### src/rtl/bit_frame_pkg.sv
// Shared types and defaults for the serial bit-frame deserializer.
package bit_frame_pkg;

  typedef enum logic {
    StHunt,
    StPayload
  } state_e;

  localparam int unsigned DefWidth   = 8;
  localparam int unsigned DefSyncLen = 4;
  localparam logic [3:0]  DefSyncPat = 4'b1011;
  localparam int unsigned DefCntW    = 8;

  // Payload bit counter width; counts 0 .. width-1.
  function automatic int unsigned payload_cnt_w(input int unsigned width);
    return (width <= 2) ? 1 : $clog2(width);
  endfunction

endpackage

### src/rtl/bit_frame_fifo2.sv
// Two-entry shift FIFO; head slot is zero whenever the FIFO is empty.
module bit_frame_fifo2
  import bit_frame_pkg::*;
#(
  parameter int unsigned WIDTH = DefWidth
) (
  input  logic             clk,
  input  logic             rst,
  input  logic             push,
  input  logic [WIDTH-1:0] push_data,
  output logic             full,
  input  logic             pop,
  output logic [WIDTH-1:0] head,
  output logic             valid
);

  logic [1:0]       cnt_q, cnt_d, cnt_mid;
  logic [WIDTH-1:0] s0_q, s0_d, s1_q, s1_d;
  logic             pop_ok, push_ok;

  always_comb begin
    s0_d    = s0_q;
    s1_d    = s1_q;
    cnt_d   = cnt_q;
    cnt_mid = cnt_q;
    pop_ok  = pop && (cnt_q != 2'd0);
    // A full FIFO still takes a push when the head leaves in the same cycle.
    push_ok = push && ((cnt_q != 2'd2) || pop_ok);

    if (pop_ok) begin
      s0_d    = s1_q;
      s1_d    = '0;
      cnt_mid = cnt_q - 2'd1;
    end
    cnt_d = cnt_mid;
    if (push_ok) begin
      if (cnt_mid == 2'd0) begin
        s0_d = push_data;
      end else begin
        s1_d = push_data;
      end
      cnt_d = cnt_mid + 2'd1;
    end
  end

  always_ff @(posedge clk) begin
    if (!rst) begin
      cnt_q <= 2'd0;
      s0_q  <= '0;
      s1_q  <= '0;
    end else begin
      cnt_q <= cnt_d;
      s0_q  <= s0_d;
      s1_q  <= s1_d;
    end
  end

  assign full  = (cnt_q == 2'd2);
  assign valid = (cnt_q != 2'd0);
  assign head  = s0_q;

endmodule

### src/rtl/bit_frame_deser.sv
// Serial deserializer: hunts for a sync header, collects a WIDTH-bit word MSB-first,
// buffers it in a 2-entry FIFO and counts words lost to backpressure.
module bit_frame_deser
  import bit_frame_pkg::*;
#(
  parameter int unsigned          WIDTH    = DefWidth,
  parameter int unsigned          SYNC_LEN = DefSyncLen,
  parameter logic [SYNC_LEN-1:0]  SYNC_PAT = DefSyncPat,
  parameter int unsigned          CNT_W    = DefCntW
) (
  input  logic             clk,
  input  logic             rst,
  input  logic             in_bit,
  input  logic             in_valid,
  output logic [WIDTH-1:0] out_data,
  output logic             out_valid,
  input  logic             out_ready,
  output logic [CNT_W-1:0] drop_cnt,
  output logic             in_frame
);

  localparam int unsigned PcW   = payload_cnt_w(WIDTH);
  localparam int unsigned FillW = $clog2(SYNC_LEN + 1);

  state_e              state_q, state_d;
  // Only the oldest SYNC_LEN-1 bits are kept; the current bit completes the window.
  logic [SYNC_LEN-2:0] sr_q, sr_d;
  logic [FillW-1:0]    fill_q, fill_d;
  logic [PcW-1:0]      pcnt_q, pcnt_d;
  logic [WIDTH-2:0]    word_q, word_d;
  logic [CNT_W-1:0]    drop_q, drop_d;

  logic [SYNC_LEN-1:0] window;
  logic [WIDTH-1:0]    word_full;
  logic                push, full, pop, drop;

  assign window    = {sr_q, in_bit};
  assign word_full = {word_q, in_bit};
  assign pop       = out_valid && out_ready;

  always_comb begin
    state_d = state_q;
    sr_d    = sr_q;
    fill_d  = fill_q;
    pcnt_d  = pcnt_q;
    word_d  = word_q;
    push    = 1'b0;

    if (in_valid) begin
      unique case (state_q)
        StHunt: begin
          sr_d = window[SYNC_LEN-2:0];
          if (fill_q != FillW'(SYNC_LEN)) begin
            fill_d = fill_q + 1'b1;
          end
          if ((window == SYNC_PAT) && (fill_q >= FillW'(SYNC_LEN - 1))) begin
            state_d = StPayload;
            pcnt_d  = '0;
          end
        end
        StPayload: begin
          word_d = word_full[WIDTH-2:0];
          pcnt_d = pcnt_q + 1'b1;
          if (pcnt_q == PcW'(WIDTH - 1)) begin
            push    = 1'b1;
            state_d = StHunt;
            sr_d    = '0;
            fill_d  = '0;
            pcnt_d  = '0;
          end
        end
        default: state_d = StHunt;
      endcase
    end
  end

  assign drop   = push && full && !pop;
  assign drop_d = (drop && (drop_q != {CNT_W{1'b1}})) ? drop_q + 1'b1 : drop_q;

  always_ff @(posedge clk) begin
    if (!rst) begin
      state_q <= StHunt;
      sr_q    <= '0;
      fill_q  <= '0;
      pcnt_q  <= '0;
      word_q  <= '0;
      drop_q  <= '0;
    end else begin
      state_q <= state_d;
      sr_q    <= sr_d;
      fill_q  <= fill_d;
      pcnt_q  <= pcnt_d;
      word_q  <= word_d;
      drop_q  <= drop_d;
    end
  end

  bit_frame_fifo2 #(
    .WIDTH(WIDTH)
  ) u_fifo (
    .clk      (clk),
    .rst      (rst),
    .push     (push),
    .push_data(word_full),
    .full     (full),
    .pop      (pop),
    .head     (out_data),
    .valid    (out_valid)
  );

  assign drop_cnt = drop_q;
  assign in_frame = (state_q == StPayload);

endmodule

### config.mk
export PLATFORM = asap7
export DESIGN_NAME = bit_frame_deser
export DESIGN_NICKNAME = d
export VERILOG_FILES = /design/src/rtl/bit_frame_pkg.sv /design/src/rtl/bit_frame_fifo2.sv /design/src/rtl/bit_frame_deser.sv
export SDC_FILE = /design/constraint.sdc
export NUM_CORES = 1
export LEC_CHECK = 0
export BUFFER_PORTS_ARGS = -buffer_cell BUFx2_ASAP7_75t_R
export CAP_MARGIN = 20
export CORE_ASPECT_RATIO = 1.2
export CORE_UTILIZATION = 60
export CORNER = WC
export DETAILED_ROUTE_END_ITERATION = 8
export PLACE_DENSITY = 0.89
export SLEW_MARGIN = 20
export SYNTH_ARGS = -nofsm -noshare
export SYNTH_HDL_FRONTEND = slang
export SYNTH_SLANG_ARGS = --single-unit
### constraint.sdc
# times in ps, capacitances in fF
create_clock -name clk -period 710 [get_ports clk]
set_input_delay 142 -clock clk [delete_from_list [all_inputs] [get_ports clk]]
set_output_delay 142 -clock clk [all_outputs]
set_load 5 [all_outputs]
==> reports/metrics.cfg, run 1 <==
[floorplanning]
die_w_um=8.686
rows=29
io_pins=23
die_y_um=10.02
dieArea_um2=87.06
core_area_um2=52.01
initial_core_util_pct=61.90

[placement]
port_buffers=22
place.gp.congestion=0.5171
placed_cells=321
hpwlAfterDp_um=332.8

[clock_tree]
tritoncts=done
cts_root_buf=BUFx2
insertion_delay_ps=80
cts_setup_buffers=0
clk_path_buf_depth=2
cts-buffers-inserted=5
hold_buffers=0
post_cts_resized=0
clock-sinks=43
ctsHtreeMaxLevel=2
cts.clk_slew.worst_paths_ps=59

[layout]
final_cells=329
areaGrowthSynthToFinish_pct=5.796
final_cell_mix=43 x DFFHQNx1, 40 x INVx1, 31 x BUFx2
diodes=0
fillers=300
layout_commonest_cell=DFFHQNx1
finalNetCount=275
drive_gt1_share_pct=32.47

[hold_path]
hold_class=reg2reg
worstHoldStart=sr_q[2]
hold_depth=2

[global_routing]
grt_pass1_wl_um=820
grt_use_total_pct=7.042
grt_max_degree=45
grt_pass1_vias=1994
grt.overflow.total=0

[logic_synthesis]
syn_area_per_cell_um2=0.1215
synth_seq_cells=43
syn_nets=270
ys_seq_area_share_pct=38.95
synthDistinctLibCells=26
synthesis.area_um2=32.19
syn_inst=265
yosys_warnings=1

[sta]
worstMarginPinSlew_ps=218.4
rsz0062_at_grt=false
setup_viol=0
hold_viol=0
holdWs_ps=102.5
skew_ps=7.749
slew_headroom_pct=31.74
fmax_mhz=1969
tns_ps=0
slew_viol_final=0
fin_crit_sh_pct=71.53
post-route-min-period_ps=507.9

[power]
leakage_nw=458.7
ir_worst_vdd_uv=809.2
p_per_area_mw_per_mm2=2684

[worst_setup_path]
crit_path_max_fanout=11
r2r-start=in_frame
crit_slowest_cell=DFFHQNx1
startpoint=u_fifo.cnt_q[0]
start_kind=register
path_class=reg2out
crit_arrival_ps=366
crit_path_max_incr_delay_ps=123
crit_path_end_kind=output port
path_depth=2
path_buf_inv=1
crit_family=flip-flops
crit_chain=NAND2x1, BUFx2
ff2ff_path_depth=6
required_ps=568

[run]
maxCapViolations=0

[route]
drt-pass1-iter-count=4
drc_errors=0
viasPerCell=6.465
dr_total_vias=2127
routed_wl_um=472
ant_nets=0
dr.first_iter.drc_count=57
wl_per_cell_um=1.435

[run_status]
status=finished clean

-- through the flow --
step | power [mW] | instance area, um^2 | setup slack [ps] | util (%)
6_report | 0.09142 | 34.06 | 202.1 | 65.49
2_1_floorplan | 0.06432 | 32.19 | 236.3 | -
3_5_place_dp | 0.06427 | 33.34 | 184.3 | 64.12
4_1_cts | 0.09163 | 34.06 | 201.2 | 65.49
3_3_place_gp | 0.06426 | 33.34 | 190.7 | 64.12
5_1_grt | 0.09362 | 34.06 | 183.3 | 65.49
-- cell families (layout without fill, tap and decap cells) --
family          count (synthesis)  in the layout  share of synthesized area [%]
flops                          43             43                          38.95
simple gates                   88             88                          24.91
buf+inv                        67             73                          13.00
compound gates                 64             64                          21.65
xor+xnor                        3              3                          1.495
-- metal layers --
metal  global-route usage, %  routed length, um  up-vias
M3                     14.52                237       96
M1                         -                  -      889
M2                     15.22                184     1125
M4                     1.871                 34       17
M7                         0                  0        -
M6                         0                  0        0
M5                     2.632                 15        0
-- sequential cells by signal, summed over array words and instances, names as in the netlist --
signal / cells
drop_cnt: 8
u_fifo.head: 8
u_fifo.s1_q: 8
word_q: 7
fill_q: 3
pcnt_q: 3
sr_q: 3
u_fifo.cnt_q: 2
in_frame: 1
-- synthesized netlist by cell type --
library cell  number  area [um^2]
DFFHQNx1          43        12.54
AO21x1            11       0.9623
OR4x1              7       0.7144
OA22x2             1       0.1458
OR3x1             12        1.050
INVx1             40        1.750
OAI21x1            3       0.3499
XNOR2x2            2       0.3208
AND2x2             7       0.6124
OR5x1              3       0.3499
OA211x2           19        2.216
NOR2x1            25        2.187
OA21x2            24        2.449
BUFx2             23        1.677
AND4x1             3       0.3062
OAI22x1            3       0.4374
BUFx3              1      0.08748
AOI21x1            1       0.1166
BUFx12f            2       0.5249
XOR2x2             1       0.1604
AO221x1            2       0.2916
INVx8              1       0.1458
OR3x2              1       0.1021
AND3x1            18        1.575
NAND2x1           11       0.9623
NAND3x1            1       0.1604
-- worst paths after layout --
check / endpoint / slack [ps]
setup reg to reg: drop_cnt[3] / 236
setup / recovery: out_valid / 202
hold / removal: sr_q[2] / 103
hold reg to reg: sr_q[2] / 103
-- final cells by class --
cell class / count / area (um^2) / area share [%]
Sequential cell: 43 / 12.54 / 36.82
Tap cell: 58 / 1.691 / 4.966
Inverter: 41 / 1.895 / 5.565
Timing Repair Buffer: 24 / 1.750 / 5.137
Multi-Input combinational cell: 155 / 15.47 / 45.42
Clock buffer: 8 / 0.7144 / 2.098
-- worst register-to-register path, delay by kind of cell, from the launching register on --
kind / cells / stage delay (ps)
buffers and inverters: 2 / 126
DFF: 1 / 91
AOI/OAI and AO/OA: 1 / 42
and+or+nand+nor: 3 / 195
-- where the power goes --
| group | switching [mW] | internal, mW | leakage [nW] |
|---|---|---|---|
| Clock | 0.0172 | 0.0124 | 10.8 |
| Combinational | 0.00255 | 0.00171 | 340 |
| Sequential | 0.000567 | 0.0565 | 108 |
| Total | 0.0203 | 0.0706 | 459 |
Note: power is estimated with default switching activity, not from simulation.
==> run 2: changes to the inputs <==
Settings changed: CORE_UTILIZATION 60 to 59, PLACE_DENSITY 0.89 to 0.88.
Clock period 710 ps to 496 ps, I/O delays scaled along.
==> reports/metrics.cfg, run 2 (synthesis results as in run 1) <==
[sta]
worstMarginPinSlew_ps=216.7
slew_headroom_pct=32.28
tns_ps=0
setup_viol=0
skew_ps=8.478
post-route-min-period_ps=470.3
rsz0062_at_grt=false
fmax_mhz=2126
hold_viol=0
slew_viol_final=0
fin_crit_sh_pct=94.81

[run]
maxCapViolations=0

[hold_path]
hold_class=in2reg

[floorplanning]
core_area_um2=52.43
rows=29
dieArea_um2=88.23
die_w_um=8.743
initial_core_util_pct=61.40
io_pins=23
die_y_um=10.09

[placement]
place_area_um2=33.65
port_buffers=22
hpwlAfterDp_um=326.7
place.gp.congestion=0.5079

[layout]
diodes=0
areaGrowthSynthToFinish_pct=6.838
fillers=293
drive_gt1_share_pct=33.45
layout_commonest_cell=DFFHQNx1
final_cell_area_um2=34.39
final_cell_mix=43 x DFFHQNx1, 40 x INVx1, 32 x BUFx2
finalNetCount=279

[worst_setup_path]
path_class=reg2out
ff2ff_path_depth=4
startpoint=u_fifo.cnt_q[0]
crit_path_max_incr_delay_ps=125
r2r-start=u_fifo.cnt_q[0]
crit_slowest_cell=DFFHQNx1
crit_path_max_fanout=11
start_kind=register
r2r_slack_ps=71
crit_chain=NAND2x1, BUFx2
crit_path_end_kind=output port
crit_path_end=out_valid
crit_arrival_ps=371
required_ps=397
reg2reg_to=u_fifo.head[4]

[route]
ant_nets=0
drc_errors=0
routed_wl_um=463
dr.first_iter.drc_count=70
viasPerCell=6.336
dr_total_vias=2110
wl_per_cell_um=1.390
drt-pass1-iter-count=2

[clock_tree]
ctsHtreeMaxLevel=2
cts_setup_buffers=0
cts-buffers-inserted=5
clock-sinks=43
post_cts_resized=0
tritoncts=done
insertion_delay_ps=82
clk_path_buf_depth=2
hold_buffers=0
cts_root_buf=BUFx2
cts.clk_slew.worst_paths_ps=65

[power]
p_per_area_mw_per_mm2=3848
ir_worst_vdd_uv=1217
leakage_nw=466.1

[global_routing]
grt_pass1_vias=1956
grt_max_degree=45
grt.overflow.total=0
grt_use_total_pct=6.876
grt_pass1_wl_um=813

[run_status]
status=finished clean

run 2: stage by stage:
step                cells  power (mW)  setup WS [ps]  utilization (%)  hold slack (ps)
finish                333      0.1324          25.74            65.60            68.01
floorplan             265     0.09187          65.15                -            99.48
global route          333      0.1354          6.390            65.60            65.25
CTS                   333      0.1330          22.12            65.60            65.32
detailed placement    325     0.09206          43.07            64.18            102.3
global placement      325     0.09201          46.15            64.18            103.3
run 2: routing by layer:
layer / part of all wire (%) / wire, um / up-vias / GRT usage [%]
M1: - / - / 897 / -
M2: 39 / 181 / 1110 / 14.61
M3: 50 / 231 / 86 / 14.51
M4: 7.1 / 33 / 17 / 1.998
M5: 3.5 / 16 / 0 / 2.315
M6: 0 / 0 / 0 / 0
M7: 0 / 0 / - / 0
run 2: how the worst min path moves through the flow:
stage / slack (ps) / start / to / cells after the start
after global routing: 65 / in_valid / in_frame / 4
after CTS: 65 / out_ready / u_fifo.cnt_q[1] / 3
after floorplan: 99 / sr_q[2] / sr_q[2] / 2
after global placement: 103 / sr_q[2] / sr_q[2] / 2
final: 68 / out_ready / u_fifo.cnt_q[1] / 3
after detailed placement: 102 / sr_q[2] / sr_q[2] / 2
run 2: critical path: cells and delay by family, from the launching register on:
| family | cells | cell delay, ps |
|---|---|---|
| AND/OR/NAND/NOR | 1 | 91 |
| buffers and inverters | 1 | 70 |
| flip-flops | 1 | 125 |
run 2: cell type report:
type / count / area, um^2 / share of cell area (%)
tap: 58 / 1.691 / 4.917
timing repair buffer: 28 / 2.056 / 5.977
sequential: 43 / 12.54 / 36.46
multi-input combinational: 155 / 15.47 / 44.98
inverter: 41 / 1.895 / 5.511
clock inverter: 2 / 0.1750 / 0.5087
clock buffer: 6 / 0.5686 / 1.653
run 2: where the power goes:
group / leakage [nW] / switching, mW / internal (mW)
logic: 346 / 0.00372 / 0.00260
clock network: 11.8 / 0.0271 / 0.0166
registers: 108 / 0.000807 / 0.0810
==> run 3: changes to the inputs <==
Settings changed: CORE_UTILIZATION 59 to 60, PLACE_DENSITY 0.88 to 0.89.
Clock period 496 ps to 565 ps, I/O delays scaled along.
==> reports/metrics.cfg, run 3 (synthesis results as in run 1) <==
[floorplanning]
die_y_um=10.02
initial_core_util_pct=61.90
io_pins=23
core_area_um2=52.01
rows=29
die_w_um=8.686
dieArea_um2=87.06

[clock_tree]
insertion_delay_ps=82
cts.clk_slew.worst_paths_ps=60
post_cts_resized=0
ctsHtreeMaxLevel=2
hold_buffers=0
clock-sinks=43
tritoncts=done
clk_path_buf_depth=2
cts_root_buf=BUFx2
cts_setup_buffers=0
cts-buffers-inserted=5

[global_routing]
grt_max_degree=45
grt_use_total_pct=6.971
grt_pass1_vias=1999
grt.overflow.total=0
grt_pass1_wl_um=810

[worst_setup_path]
start_kind=register
path_class=reg2out
crit_family=flip-flops
crit_path_max_incr_delay_ps=122
crit_path_max_fanout=11
crit_chain=NAND2x1, BUFx2
crit_arrival_ps=368
path_buf_inv=1
required_ps=452
crit_slowest_cell=DFFHQNx1
crit_path_end_kind=output port

[placement]
hpwlAfterDp_um=330.9
place.gp.congestion=0.5042
port_buffers=22

[power]
total_power_mw=0.1245
ir_worst_vdd_uv=1071
p_per_area_mw_per_mm2=3621
leakage_nw=466.9

[route]
dr_total_vias=2085
ant_nets=0
drc_errors=0
drt-pass1-iter-count=2
dr.first_iter.drc_count=79
routed_wl_um=452
wl_per_cell_um=1.370
viasPerCell=6.318

[sta]
setup_viol=0
rsz0062_at_grt=false
worstMarginPinSlew_ps=214.4
fmax_mhz=2079
tns_ps=0
skew_ps=8.705
slew_headroom_pct=33.00
slew_viol_final=0
post-route-min-period_ps=481.0
fin_crit_sh_pct=85.14
hold_viol=0

[layout]
areaGrowthSynthToFinish_pct=6.838
drive_gt1_share_pct=32.72
layout_commonest_cell=DFFHQNx1
finalNetCount=276
final_cell_mix=43 x DFFHQNx1, 40 x INVx1, 30 x BUFx2
fillers=303
diodes=0

[run]
maxCapViolations=0

[hold_path]
hold_class=in2reg

[run_status]
status=finished clean

## run 3: cell count changes in the layout (fill, tap and decap cells not counted)
cell    change
INVx5       -1
BUFx3       -1
INVx3       -1
BUFx2       -2
BUFx10      +2
## run 3: layer usage
layer / track usage [%] / share of wire (%) / routed length [um]
M4: 2.058 / 6.0 / 27
M5: 2.582 / 3.1 / 14
M6: 0 / 0 / 0
M2: 14.32 / 39 / 175
M3: 14.85 / 52 / 235
M7: 0 / 0 / 0
## run 3: worst paths after layout
path | end | slack, ps | cells after the start | from
min | in_frame | 99 | 4 | in_valid
min reg2reg | sr_q[2] | 101 | 2 | sr_q[2]
max reg2reg | u_fifo.head[0] | 141 | 4 | u_fifo.cnt_q[0]
max | out_valid | 84 | 2 | u_fifo.cnt_q[0]
## run 3: worst reg2reg max path, stage delays in order (launching register included)
cell and delay (ps):
DFFHQNx1 122, NAND2x1 92, NAND2x1 93, OA211x2 79, OA21x2 38
## run 3: report_power, final
part	internal, mW	leakage [nW]	switching, mW
clock network	0.0246	17.4	0.0224
logic	0.00215	341	0.00318
registers	0.0711	108	0.000717
total	0.0978	467	0.0263
## run 3: final cells by class
cell class | count | area, um^2 | share of cell area [%]
clock buffer | 8 | 0.9769 | 2.840
inverter | 41 | 1.895 | 5.511
multi-input combinational | 155 | 15.47 | 44.98
sequential | 43 | 12.54 | 36.46
tap | 58 | 1.691 | 4.917
timing repair buffer | 25 | 1.823 | 5.299
## run 3: through the flow
step	std cells	hold WS, ps	area [um^2]	setup WS, ps	utilization (%)
after global routing	330	93.19	34.39	64.26	66.13
after detailed placement	322	102.2	33.42	75.80	64.26
after floorplan	265	99.48	32.19	120.3	-
after CTS	330	97.37	34.39	80.77	66.13
after global placement	322	101.5	33.42	83.51	64.26
final	330	98.64	34.39	83.98	66.13
